[config.mk]
export PLATFORM = ihp-sg13g2
export DESIGN_NAME = mem_io_ctrl
export DESIGN_NICKNAME = d
export VERILOG_FILES = /design/src/rtl/mem_io_ctrl.sv
export SDC_FILE = /design/constraint.sdc
export NUM_CORES = 1
export LEC_CHECK = 0
export BUFFER_PORTS_ARGS = -buffer_cell sg13g2_buf_1
export CELL_PAD_IN_SITES_DETAIL_PLACEMENT = 0
export CELL_PAD_IN_SITES_GLOBAL_PLACEMENT = 1
export CORE_MARGIN = 20
export CORE_UTILIZATION = 39
export DETAILED_ROUTE_END_ITERATION = 16
export GPL_TIMING_DRIVEN = 0
export PLACE_DENSITY = 0.89
export SLEW_MARGIN = 30
export SYNTH_ARGS = -nofsm -noshare
export SYNTH_HDL_FRONTEND = slang
export SYNTH_SLANG_ARGS = --single-unit
[constraint.sdc]
create_clock -name Clk -period 1 [get_ports Clk]
set_input_delay 0.05 -clock Clk [delete_from_list [all_inputs] [get_ports Clk]]
set_output_delay 0.05 -clock Clk [all_outputs]
set_load 0.05 [all_outputs]
[src/rtl/mem_io_ctrl.sv]
// rtl/mem_io_ctrl.sv - eLC-3 memory/I-O access controller with SRAM wait states
//
// Purpose:
//   Bridges the eLC-3 datapath memory request (MAR/MDR, MIO_EN, R_W) to an
//   external synchronous SRAM with WAIT_CYCLES extra access cycles, or to
//   a small on-chip I/O region at IO_BASE and above. Completion is signalled
//   by a one-cycle R pulse.
//
//   I/O map, by offset from IO_BASE:
//     0   In_Port  (switches, read-only)
//     1   Out_Port (LEDs, read/write)
//     2   free-running cycle counter (read-only)
//     3+  reads 0, writes ignored
//
// Ports:
//   Clk, Reset            clock (rising edge), async active-low reset
//   MIO_EN, R_W           request (held until R) and direction (1 = write)
//   MAR, MDR_In           access address and write data
//   Mem_Out, R            registered read data and ready pulse
//   Mem_Addr, Mem_WData   registered SRAM address and write data
//   Mem_RData             SRAM read data
//   Mem_CE, Mem_WE        SRAM chip enable and write enable (ACCESS only)
//   In_Port, Out_Port     switch input and LED output register
module mem_io_ctrl #(
  parameter int                  DATA_W      = 16,
  parameter int                  ADDR_W      = 16,
  parameter int                  WAIT_CYCLES = 2,
  parameter logic [ADDR_W-1:0]   IO_BASE     = 16'hFE00
) (
  input  logic              Clk,
  input  logic              Reset,
  input  logic              MIO_EN,
  input  logic              R_W,
  input  logic [ADDR_W-1:0] MAR,
  input  logic [DATA_W-1:0] MDR_In,
  output logic [DATA_W-1:0] Mem_Out,
  output logic              R,
  output logic [ADDR_W-1:0] Mem_Addr,
  output logic [DATA_W-1:0] Mem_WData,
  input  logic [DATA_W-1:0] Mem_RData,
  output logic              Mem_CE,
  output logic              Mem_WE,
  input  logic [DATA_W-1:0] In_Port,
  output logic [DATA_W-1:0] Out_Port
);

  typedef enum logic [1:0] {
    IDLE    = 2'd0,
    ACCESS  = 2'd1,
    DONE    = 2'd2,
    RELEASE = 2'd3
  } state_t;

  state_t            state;
  logic [3:0]        wait_cnt;
  logic              wr_q;
  logic [DATA_W-1:0] cyc_cnt;
  logic [ADDR_W-1:0] io_off;
  logic [DATA_W-1:0] io_rdata;

  assign io_off = MAR - IO_BASE;

  // Read mux for the I/O region; unmapped offsets read as zero.
  always_comb begin
    io_rdata = '0;
    if (io_off == ADDR_W'(0))
      io_rdata = In_Port;
    else if (io_off == ADDR_W'(1))
      io_rdata = Out_Port;
    else if (io_off == ADDR_W'(2))
      io_rdata = cyc_cnt;
  end

  always_ff @(posedge Clk or negedge Reset) begin
    if (!Reset) begin
      state     <= IDLE;
      wait_cnt  <= 4'd0;
      wr_q      <= 1'b0;
      cyc_cnt   <= '0;
      Mem_Out   <= '0;
      R         <= 1'b0;
      Mem_Addr  <= '0;
      Mem_WData <= '0;
      Mem_CE    <= 1'b0;
      Mem_WE    <= 1'b0;
      Out_Port  <= '0;
    end else begin
      cyc_cnt <= cyc_cnt + DATA_W'(1);
      R       <= 1'b0;
      case (state)
        IDLE: begin
          if (MIO_EN) begin
            wr_q <= R_W;
            if (MAR < IO_BASE) begin
              Mem_Addr  <= MAR;
              Mem_WData <= MDR_In;
              Mem_CE    <= 1'b1;
              Mem_WE    <= R_W;
              wait_cnt  <= 4'd0;
              state     <= ACCESS;
            end else begin
              // I/O accesses complete at the sampling edge itself.
              if (!R_W)
                Mem_Out <= io_rdata;
              else if (io_off == ADDR_W'(1))
                Out_Port <= MDR_In;
              R     <= 1'b1;
              state <= DONE;
            end
          end
        end
        ACCESS: begin
          // Request inputs are ignored here; everything was latched in IDLE.
          if (wait_cnt == 4'(WAIT_CYCLES)) begin
            if (!wr_q)
              Mem_Out <= Mem_RData;
            Mem_CE <= 1'b0;
            Mem_WE <= 1'b0;
            R      <= 1'b1;
            state  <= DONE;
          end else begin
            wait_cnt <= wait_cnt + 4'd1;
          end
        end
        DONE: begin
          state <= MIO_EN ? RELEASE : IDLE;
        end
        RELEASE: begin
          // Wait for the FSM to drop its request so a held MIO_EN cannot retrigger.
          if (!MIO_EN)
            state <= IDLE;
        end
        default: state <= IDLE;
      endcase
    end
  end

endmodule

==> results.py, run 1 <==
metrics = {
    "worst_setup_path": {
        "cp-end-kind": "flip-flop",
        "reg2reg_setup_slack_ps": -210,
        "critPathKind": "flip-flop to flip-flop",
        "arrival_ps": 1380,
        "critPathRequiredTime_ps": 1180,
        "r2r_start": "state[0]$_DFFE_PN0P_",
        "critPathLaunch": "state[0]$_DFFE_PN0P_",
        "critPathMaxFanout": 8,
        "startpoint_type": "flip-flop",
    },
    "finish": {
        "seq_area_mm2": 0.00443,
        "diodes": 0,
        "mostFrequentLayoutCell": "buf_1",
        "drive_gt1_frac": 0.129,
        "multiInputGateArea_mm2": 0.00308,
        "mostFrequentLayoutCells": "buf_1, mux2_1, dfrbpq_1, dlygate4sd3_1, buf_16",
        "syn_to_final_growth_pct": 44.4,
        "finalNetCount": 682,
        "nFillCells": 944,
    },
    "global_routing": {
        "grt_pass1_vias": 3857,
        "antenna_found_initial": 0,
        "grt_max_degree": 17,
        "grt_usage": 0.0804,
        "grt_pass1_wl_mm": 28.9,
        "grt.overflow.total": 0,
    },
    "run_status": {
        "status": "finished, violations left",
        "violations": "max-fanout violations, negative setup slack",
    },
    "sta": {
        "finalSetupTns_ps": -6460,
        "slew_violations": 0,
        "min_period_over_period": 1.21,
        "worst-slew-pin-transition_ps": 258,
        "holdWs_ps": 52.0,
        "fin_ws_ps": -205,
        "min_period_ps": 1210,
        "drv_fanout": 1,
        "setup_viol": 72,
        "skew_ps": 2.84,
        "rsz0062_at_grt": "yes",
        "relSlewSlack": 0.897,
        "hold_viol": 0,
        "max_freq_mhz": 830,
    },
    "yosys": {
        "syn_avg_cell_area_um2": 21.9,
        "ys_seq_elements": 90,
        "seq_area_frac_synth": 0.569,
        "synth.cell_area_mm2": 0.00775,
        "ys_warn_count": 1,
        "synth.net_count": 422,
        "netlist_instances": 354,
        "ys_types": 30,
    },
    "floorplan": {
        "design.die.area_mm2": 0.0327,
        "design.core.area_mm2": 0.0191,
        "ios": 135,
        "start_util": 0.405,
        "taps": 0,
        "rows": 36,
        "die_w_um": 181,
        "die_h_um": 181,
    },
    "worst_hold_path": {
        "hp-start": "Mem_RData[9]",
        "hp-class": "input pin to flip-flop",
    },
    "clock_tree": {
        "cts_root_buf": "buf_8",
        "clk_pin_slew_ps": 30,
        "clk-insertion-delay-late_ps": 290,
        "htreeDepth": 4,
        "max-clock-path-buffers": 2,
        "clock_sinks": 90,
        "cts_buffers": 17,
        "cts_tree": "built",
    },
    "detailed_routing": {
        "dr.pass1.iters": 6,
        "drc_errors": 0,
        "drtIter0Drc": 278,
        "wire_per_inst_um": 31.9,
        "vias": 3786,
        "via_per_inst": 6.04,
        "finalWirelength_mm": 20.0,
        "final_antenna_net_count": 0,
    },
    "pwr": {
        "p_total_w": 0.0159,
        "clkPwrFrac": 0.232,
        "vdd_drop_max_mv": 29.8,
        "power_switching_w": 0.00469,
        "p_comb_frac": 0.348,
        "switching_share": 0.296,
        "p_leak_nw": 597,
        "seq_power_share": 0.420,
        "p_per_area_mw_per_mm2": 1420,
        "intPower_w": 0.0112,
    },
    "placement": {
        "place_hpwl_mm": 14.5,
        "numPortBuffers": 132,
        "place_congestion": 0.585,
    },
    "job": {
        "cap_violations": 0,
    },
}
-- power groups by stage --
stage,clock network [W],registers (W),logic (W)
final,0.00368,0.00666,0.00551
after global routing,0.00387,0.00673,0.00584
after CTS,0.00371,0.00665,0.00505
after detailed placement,0,0.00669,0.00446
after global placement,0,0.00669,0.00424
after floorplan,0,0.00806,0.00183
-- path summary, 6_finish.rpt --
check,end,depth (start not counted)
worst max-delay path,Out_Port[5]$_DFFE_PN0P_,9
worst min register to register,cyc_cnt[15]$_DFF_PN0_,1
worst min-delay path,Mem_Out[9]$_DFFE_PN0P_,4
worst max register to register,Out_Port[5]$_DFFE_PN0P_,9
max in group asynchronous,Mem_Out[3]$_DFFE_PN0P_,4
min in group asynchronous,Out_Port[1]$_DFFE_PN0P_,2
-- Yosys cell counts, drive strengths merged --
cell    number  area [um^2]
a22oi        4         43.4
or3          2         25.4
or2          1         9.07
dfrbpq      90         4410
nand2        9         68.9
or4          1         14.5
a221oi      16          232
xor2         6         87.1
inv         10         54.4
nand3        7         63.5
o21ai        9         81.6
nor2        21          156
a21oi       22          200
and2         4         36.3
xnor2       10          145
buf         22          258
nand4        8         87.1
nor4         1         10.9
and3         2         25.4
nand2b      19          172
nor2b        4         39.9
mux2        81         1470
nor3         3         27.2
and4         2         29.0
-- cell families after synthesis --
| family | count (synthesis) | share of synthesized area |
|---|---|---|
| DFF | 90 | 0.569 |
| muxes | 81 | 0.190 |
| buffers and inverters | 32 | 0.0403 |
| AOI/OAI and AO/OA | 51 | 0.0719 |
| and+or+nand+nor | 84 | 0.0989 |
| xor gates and xnor gates | 16 | 0.0300 |
-- timing repair --
action                                 4_1_cts  5_1_grt
setup endpoints to repair                   74       77
hold buffers                                32        0
setup buffers                               23       26
pin swaps                                   11       22
resized for setup                           42       37
endpoints found under the hold margin       49        0
-- registers in the layout, indices dropped and copies added, names as in the netlist, 2 cells and up --
register and cells:
Mem_Addr 16, Mem_Out 16, Mem_WData 16, Out_Port 16
cyc_cnt 16, wait_cnt 4, state 2
-- final cells by class --
cell class              count  share of cell area
flip-flops and latches     90               0.396
multi-input cells         232               0.275
repair buffers            243               0.218
clock buffers              26              0.0728
plain buffers              20              0.0299
inverters                  10             0.00487
clock inverters             6             0.00292
-- routing by layer --
| metal | GRT usage | vias up | routed length, um | share of wire |
|---|---|---|---|---|
| Metal1 | - | 1877 | - | - |
| Metal2 | 0.215 | 1771 | 11100 | 0.56 |
| Metal3 | 0.115 | 136 | 7990 | 0.40 |
| Metal4 | 0.00424 | 2 | 852 | 0.043 |
| Metal5 | 0 | - | 36 | 0.0018 |
-- metrics by stage --
step                      cell area [um^2]  utilization  worst slack, ps  instances
after floorplan                       7770            -            -90.0        354
after global placement                8730        0.456            -1340        486
after detailed placement              8950        0.468             -521        517
after CTS                            10800        0.562             -187        604
after global routing                 11200        0.584             -250        627
final                                11200        0.584             -205        627
-- worst max-delay path, stage by stage (launching register included) --
cell,delay (ps)
dfrbpq_2,200
buf_8,80
nor2_2,70
nand2_2,80
buf_1,90
or3_1,190
buf_8,110
buf_16,70
buf_16,70
mux2_1,130
Note: power is estimated with default switching activity, not from simulation.
==> run 2, diff against run 1 <==
--- a/config.mk
+++ b/config.mk
@@ -9,10 +9,11 @@
 export CELL_PAD_IN_SITES_DETAIL_PLACEMENT = 0
 export CELL_PAD_IN_SITES_GLOBAL_PLACEMENT = 1
 export CORE_MARGIN = 20
-export CORE_UTILIZATION = 39
+export CORE_UTILIZATION = 46
 export DETAILED_ROUTE_END_ITERATION = 16
+export GPL_ROUTABILITY_DRIVEN = 0
 export GPL_TIMING_DRIVEN = 0
-export PLACE_DENSITY = 0.89
+export PLACE_DENSITY = 0.95
 export SLEW_MARGIN = 30
 export SYNTH_ARGS = -nofsm -noshare
 export SYNTH_HDL_FRONTEND = slang
==> constraint.sdc (replaced) <==
create_clock -name Clk -period 1.4 [get_ports Clk]
set_input_delay 0.07 -clock Clk [delete_from_list [all_inputs] [get_ports Clk]]
set_output_delay 0.07 -clock Clk [all_outputs]
set_load 0.05 [all_outputs]
==> results.py, run 2 (same netlist as run 1, synthesis figures left out) <==
metrics = {
    "worst_setup_path": {
        "arrival_ps": 1610,
        "critPathMaxFanout": 8,
        "reg2reg_setup_slack_ps": 50,
        "r2r_end": "Mem_Out[3]$_DFFE_PN0P_",
        "cpPeakStageDelay_ps": 350,
        "cp-end-kind": "flip-flop",
        "critPathRequiredTime_ps": 1620,
        "critical_path.top_delay_family": "buffers and inverters",
        "critical-path-slowest-cell": "dlygate4sd3_1",
        "startpoint_type": "input pin",
        "rr_worst_depth": 8,
        "critPathKind": "input pin to flip-flop",
        "crit_chain": "dlygate4sd3_1 -> buf_1 -> nand4_1 -> or4_1 -> a22oi_1 -> buf_8 -> buf_8 -> buf_4 -> mux2_1",
        "r2r_start": "state[1]$_DFFE_PN0P_",
        "critPathMostFrequentCell": "buf_8",
        "cp_num_buf_inv": 5,
    },
    "pwr": {
        "p_leak_nw": 459,
        "clkPwrFrac": 0.159,
        "p_comb_frac": 0.341,
        "p_per_area_mw_per_mm2": 955,
        "switching_share": 0.312,
        "seq_power_share": 0.501,
        "intPower_w": 0.00654,
        "vdd_drop_max_mv": 8.89,
        "power_switching_w": 0.00296,
    },
    "finish": {
        "mostFrequentLayoutCells": "buf_1, dfrbpq_1, mux2_1, dlygate4sd3_1, a21oi_1",
        "diodes": 0,
        "mostFrequentLayoutCell": "buf_1",
        "layout.cells.non_filler": 577,
        "syn_to_final_growth_pct": 28.4,
        "drive_gt1_frac": 0.0745,
        "finalNetCount": 641,
        "design_area_mm2": 0.00994,
    },
    "detailed_routing": {
        "drc_errors": 0,
        "drt-metal2-wl_mm": 10.1,
        "finalWirelength_mm": 17.8,
        "via_per_inst": 6.15,
        "wl_metal3_mm": 7.09,
        "dr.pass1.iters": 4,
        "drtIter0Drc": 218,
        "vias": 3547,
        "final_antenna_net_count": 0,
        "wire_per_inst_um": 30.8,
        "wl_metal4_um": 573,
    },
    "sta": {
        "rsz0062_at_grt": "yes",
        "hold_viol": 0,
        "drv_fanout": 1,
        "worst-slew-pin-transition_ps": 317,
        "min_period_over_period": 0.996,
        "max_freq_mhz": 717,
        "relSlewSlack": 0.873,
        "setup_viol": 0,
        "holdWs_ps": 29.1,
        "slew_violations": 0,
        "min_period_ps": 1390,
        "fin_ws_ps": 5.01,
        "skew_ps": 4.03,
    },
    "global_routing": {
        "grt_max_degree": 17,
        "grt_pass1_vias": 3675,
        "grt.overflow.total": 0,
        "grt_usage": 0.0855,
        "antenna_found_initial": 0,
        "grt_pass1_wl_mm": 26.9,
    },
    "worst_hold_path": {
        "hold_end": "Mem_Out[12]$_DFFE_PN0P_",
        "hold_path_depth": 4,
        "hp-start": "Mem_RData[12]",
        "hp-class": "input pin to flip-flop",
    },
    "floorplan": {
        "taps": 0,
        "die_w_um": 170,
        "design.core.area_mm2": 0.0162,
        "die_h_um": 170,
        "rows": 33,
        "ios": 135,
        "start_util": 0.479,
        "design.die.area_mm2": 0.0288,
    },
    "placement": {
        "place_ws_ps": -160,
        "numPortBuffers": 132,
        "dp_cells": 518,
        "placed_area_mm2": 0.00894,
        "place_hpwl_mm": 13.9,
    },
    "clock_tree": {
        "cts_root_buf": "buf_4",
        "clock_sinks": 90,
        "cts_tree": "built",
        "clk_pin_slew_ps": 40,
        "htreeDepth": 4,
        "max-clock-path-buffers": 2,
        "cts_buffers": 17,
        "clk-insertion-delay-late_ps": 340,
    },
    "job": {
        "cap_violations": 0,
    },
    "run_status": {
        "violations": "max-fanout violations",
        "status": "finished, violations left",
    },
}
[run 2: changes by cell type in the layout (fill, tap and decap cells not counted), moves of 5 or more]
cell / previous run / this run
buf_8: 14 / 19
dfrbpq_2: 10 / 2
buf_16: 23 / 0
buf_1: 199 / 170
dfrbpq_1: 80 / 88
[run 2: worst max-delay path by stage]
stage	slack [ps]	from	end	depth (start not counted)
6_report	5	MAR[15]	Mem_Out[3]$_DFFE_PN0P_	9
5_1_grt	-30	MAR[15]	Mem_Out[3]$_DFFE_PN0P_	9
4_1_cts	1	state[0]$_DFFE_PN0P_	Mem_Out[3]$_DFFE_PN0P_	8
3_5_place_dp	-160	state[0]$_DFFE_PN0P_	Mem_Out[3]$_DFFE_PN0P_	8
3_3_place_gp	-970	Reset	Mem_Out[6]$_DFFE_PN0P_	1
2_1_floorplan	280	state[1]$_DFFE_PN0P_	Mem_Out[10]$_DFFE_PN0P_	7
[run 2: tightest hold or removal path, cell delays in order]
cell      delay [ps]
buf_1             50
nor2_1            60
a221oi_1          40
mux2_1           110
[run 2: area by class of cell]
class | instances | area (um^2)
Inverter | 10 | 54.4
Clock inverter | 6 | 32.7
Buffer | 22 | 267
Sequential cell | 90 | 4410
Timing Repair Buffer | 200 | 1760
Multi-Input combinational cell | 232 | 3030
Clock buffer | 17 | 392
Fill cell | 789 | 6220
[run 2: layer usage]
layer,GRT usage,share of wire,up-vias
Metal1,-,-,1780
Metal5,0,0,-
Metal3,0.120,0.40,122
Metal2,0.235,0.57,1643
Metal4,0.000319,0.032,2
[run 2: metrics by stage]
step | utilization | total power (W) | TNS (ps)
after floorplan | - | 0.00704 | 0
after global placement | 0.538 | 0.00777 | -85590
after detailed placement | 0.553 | 0.00792 | -2060
after CTS | 0.613 | 0.00951 | 0
after global routing | 0.615 | 0.00991 | -225
final | 0.615 | 0.00950 | 0
[run 2: power by group through the flow]
stage          registers (W)  logic (W)  clock network [W]
2_1_floorplan        0.00575    0.00129                  0
3_3_place_gp         0.00477    0.00300                  0
3_5_place_dp         0.00477    0.00315                  0
4_1_cts              0.00475    0.00323            0.00153
5_1_grt              0.00482    0.00346            0.00163
6_report             0.00476    0.00323            0.00151
[run 2: repair_timing]
action | CTS | global route
hold buffers | 32 | 0
setup buffers | 1 | 3
cloned | 0 | 0
resized for setup | 4 | 6
endpoints found under the setup margin | 16 | 38
endpoints found under the hold margin | 51 | 0
pin swaps | 1 | 4
==> run 3, diff against run 2 <==
--- a/config.mk
+++ b/config.mk
@@ -6,15 +6,14 @@
 export NUM_CORES = 1
 export LEC_CHECK = 0
 export BUFFER_PORTS_ARGS = -buffer_cell sg13g2_buf_1
+export CAP_MARGIN = 20
 export CELL_PAD_IN_SITES_DETAIL_PLACEMENT = 0
 export CELL_PAD_IN_SITES_GLOBAL_PLACEMENT = 1
 export CORE_MARGIN = 20
 export CORE_UTILIZATION = 46
 export DETAILED_ROUTE_END_ITERATION = 16
 export GPL_ROUTABILITY_DRIVEN = 0
-export GPL_TIMING_DRIVEN = 0
 export PLACE_DENSITY = 0.95
-export SLEW_MARGIN = 30
 export SYNTH_ARGS = -nofsm -noshare
 export SYNTH_HDL_FRONTEND = slang
 export SYNTH_SLANG_ARGS = --single-unit
==> results.py, run 3 (same netlist as run 1, synthesis figures left out) <==
metrics = {
    "clock_tree": {
        "cts_tree": "built",
        "clk-insertion-delay-late_ps": 330,
        "htreeDepth": 4,
        "cts_root_buf": "buf_4",
        "clock_sinks": 90,
        "cts_buffers": 17,
        "max-clock-path-buffers": 2,
        "clk_pin_slew_ps": 30,
    },
    "worst_setup_path": {
        "r2r_start": "state[0]$_DFFE_PN0P_",
        "cp_num_buf_inv": 3,
        "critPathLaunch": "MAR[9]",
        "cpPeakStageDelay_ps": 360,
        "cp-end-kind": "flip-flop",
        "critPathRequiredTime_ps": 1610,
        "startpoint_type": "input pin",
        "critical-path-slowest-cell": "dlygate4sd3_1",
        "arrival_ps": 1530,
        "r2r_end": "Mem_WData[3]$_DFFE_PN0P_",
        "critical_path.top_delay_family": "buffers and inverters",
        "rr_worst_depth": 5,
        "critPathMaxFanout": 8,
        "reg2reg_setup_slack_ps": 130,
        "critPathKind": "input pin to flip-flop",
        "crit_chain": "dlygate4sd3_1 -> buf_1 -> nand4_1 -> or4_1 -> a22oi_1 -> buf_4 -> mux2_1",
    },
    "floorplan": {
        "ios": 135,
        "rows": 33,
        "die_w_um": 170,
        "start_util": 0.479,
        "design.die.area_mm2": 0.0288,
        "taps": 0,
        "design.core.area_mm2": 0.0162,
        "die_h_um": 170,
    },
    "finish": {
        "mostFrequentLayoutCells": "buf_1, dfrbpq_1, mux2_1, dlygate4sd3_1, a21oi_1",
        "diodes": 0,
        "finalNetCount": 630,
        "syn_to_final_growth_pct": 26.6,
        "drive_gt1_frac": 0.0512,
        "mostFrequentLayoutCell": "buf_1",
    },
    "detailed_routing": {
        "drtIter0Drc": 205,
        "drt-metal2-wl_mm": 9.33,
        "vias": 3442,
        "final_antenna_net_count": 0,
        "drc_errors": 0,
        "wl_metal3_mm": 6.93,
        "wire_per_inst_um": 29.8,
        "wl_metal4_um": 580,
        "via_per_inst": 6.08,
        "finalWirelength_mm": 16.8,
        "dr.pass1.iters": 4,
    },
    "global_routing": {
        "grt_max_degree": 17,
        "grt_usage": 0.0795,
        "antenna_found_initial": 0,
        "grt_pass1_wl_mm": 25.5,
        "grt.overflow.total": 0,
        "grt_pass1_vias": 3573,
    },
    "sta": {
        "setup_viol": 0,
        "slew_violations": 0,
        "finalSetupTns_ps": 0,
        "fin_ws_ps": 80.5,
        "hold_viol": 0,
        "skew_ps": 4.26,
        "max_freq_mhz": 758,
        "relSlewSlack": 0.873,
        "rsz0062_at_grt": "no",
        "min_period_over_period": 0.942,
        "min_period_ps": 1320,
        "worst-slew-pin-transition_ps": 318,
        "drv_fanout": 1,
    },
    "pwr": {
        "p_leak_nw": 473,
        "vdd_drop_max_mv": 14.1,
        "p_per_area_mw_per_mm2": 954,
    },
    "placement": {
        "numPortBuffers": 134,
        "place_ws_ps": 79.8,
        "place_hpwl_mm": 13.4,
    },
    "run_status": {
        "violations": "max-fanout violations",
        "status": "finished, violations left",
    },
    "worst_hold_path": {
        "hp-start": "Mem_RData[13]",
        "hold_end": "Mem_Out[13]$_DFFE_PN0P_",
        "hold_path_depth": 4,
        "hp-class": "input pin to flip-flop",
    },
    "job": {
        "cap_violations": 0,
    },
}
==> run 3: layer usage <==
| metal | vias to the layer above | track usage | part of all wire |
|---|---|---|---|
| Metal1 | 1770 | - | - |
| Metal2 | 1577 | 0.212 | 0.55 |
| Metal3 | 95 | 0.115 | 0.41 |
| Metal4 | 0 | 0.00239 | 0.034 |
| Metal5 | - | 0 | 0 |
==> run 3: worst max-delay path by stage <==
| stage | end | cells after the start |
|---|---|---|
| 3_3_place_gp | Mem_Out[14]$_DFFE_PN0P_ | 7 |
| 2_1_floorplan | Mem_Out[10]$_DFFE_PN0P_ | 7 |
| 4_1_cts | Mem_Out[8]$_DFFE_PN0P_ | 8 |
| 5_1_grt | Mem_Out[3]$_DFFE_PN0P_ | 7 |
| 6_report | Mem_Out[11]$_DFFE_PN0P_ | 7 |
| 3_5_place_dp | Mem_Out[11]$_DFFE_PN0P_ | 7 |
==> run 3: final cells by class <==
class                           count  area, um^2
Inverter                           10        54.4
Sequential cell                    90        4410
Clock buffer                       17         392
Fill cell                         769        6360
Multi-Input combinational cell    232        3040
Clock inverter                      6        32.7
Timing Repair Buffer              211        1880
==> run 3: where the power goes <==
part | internal, W | total, W | switching [W]
logic | 0.00111 | 0.00311 | 0.00199
clock network | 0.000874 | 0.00150 | 0.000624
registers | 0.00448 | 0.00475 | 0.000271
total | 0.00647 | 0.00936 | 0.00289
==> run 3: timing repair <==
item | CTS | global route
endpoints found under the setup margin | 0 | 15
gates resized for setup | 0 | 1
hold endpoints to repair | 53 | 0
hold buffers | 33 | 0
setup buffers | 0 | 0
==> run 3: worst min-delay path: stages <==
cell,delay (ps)
buf_1,60
nor2_1,60
a221oi_1,40
mux2_1,100
==> run 3: through the flow <==
stage	instance area, um^2	hold slack (ps)	power [W]	instances	utilization
after global placement	8830	270	0.00775	510	0.546
after floorplan	7750	167	0.00704	354	-
after global routing	9810	19.8	0.00972	566	0.607
after CTS	9790	12.1	0.00938	566	0.606
final	9810	28.1	0.00936	566	0.607
after detailed placement	8830	273	0.00782	510	0.546
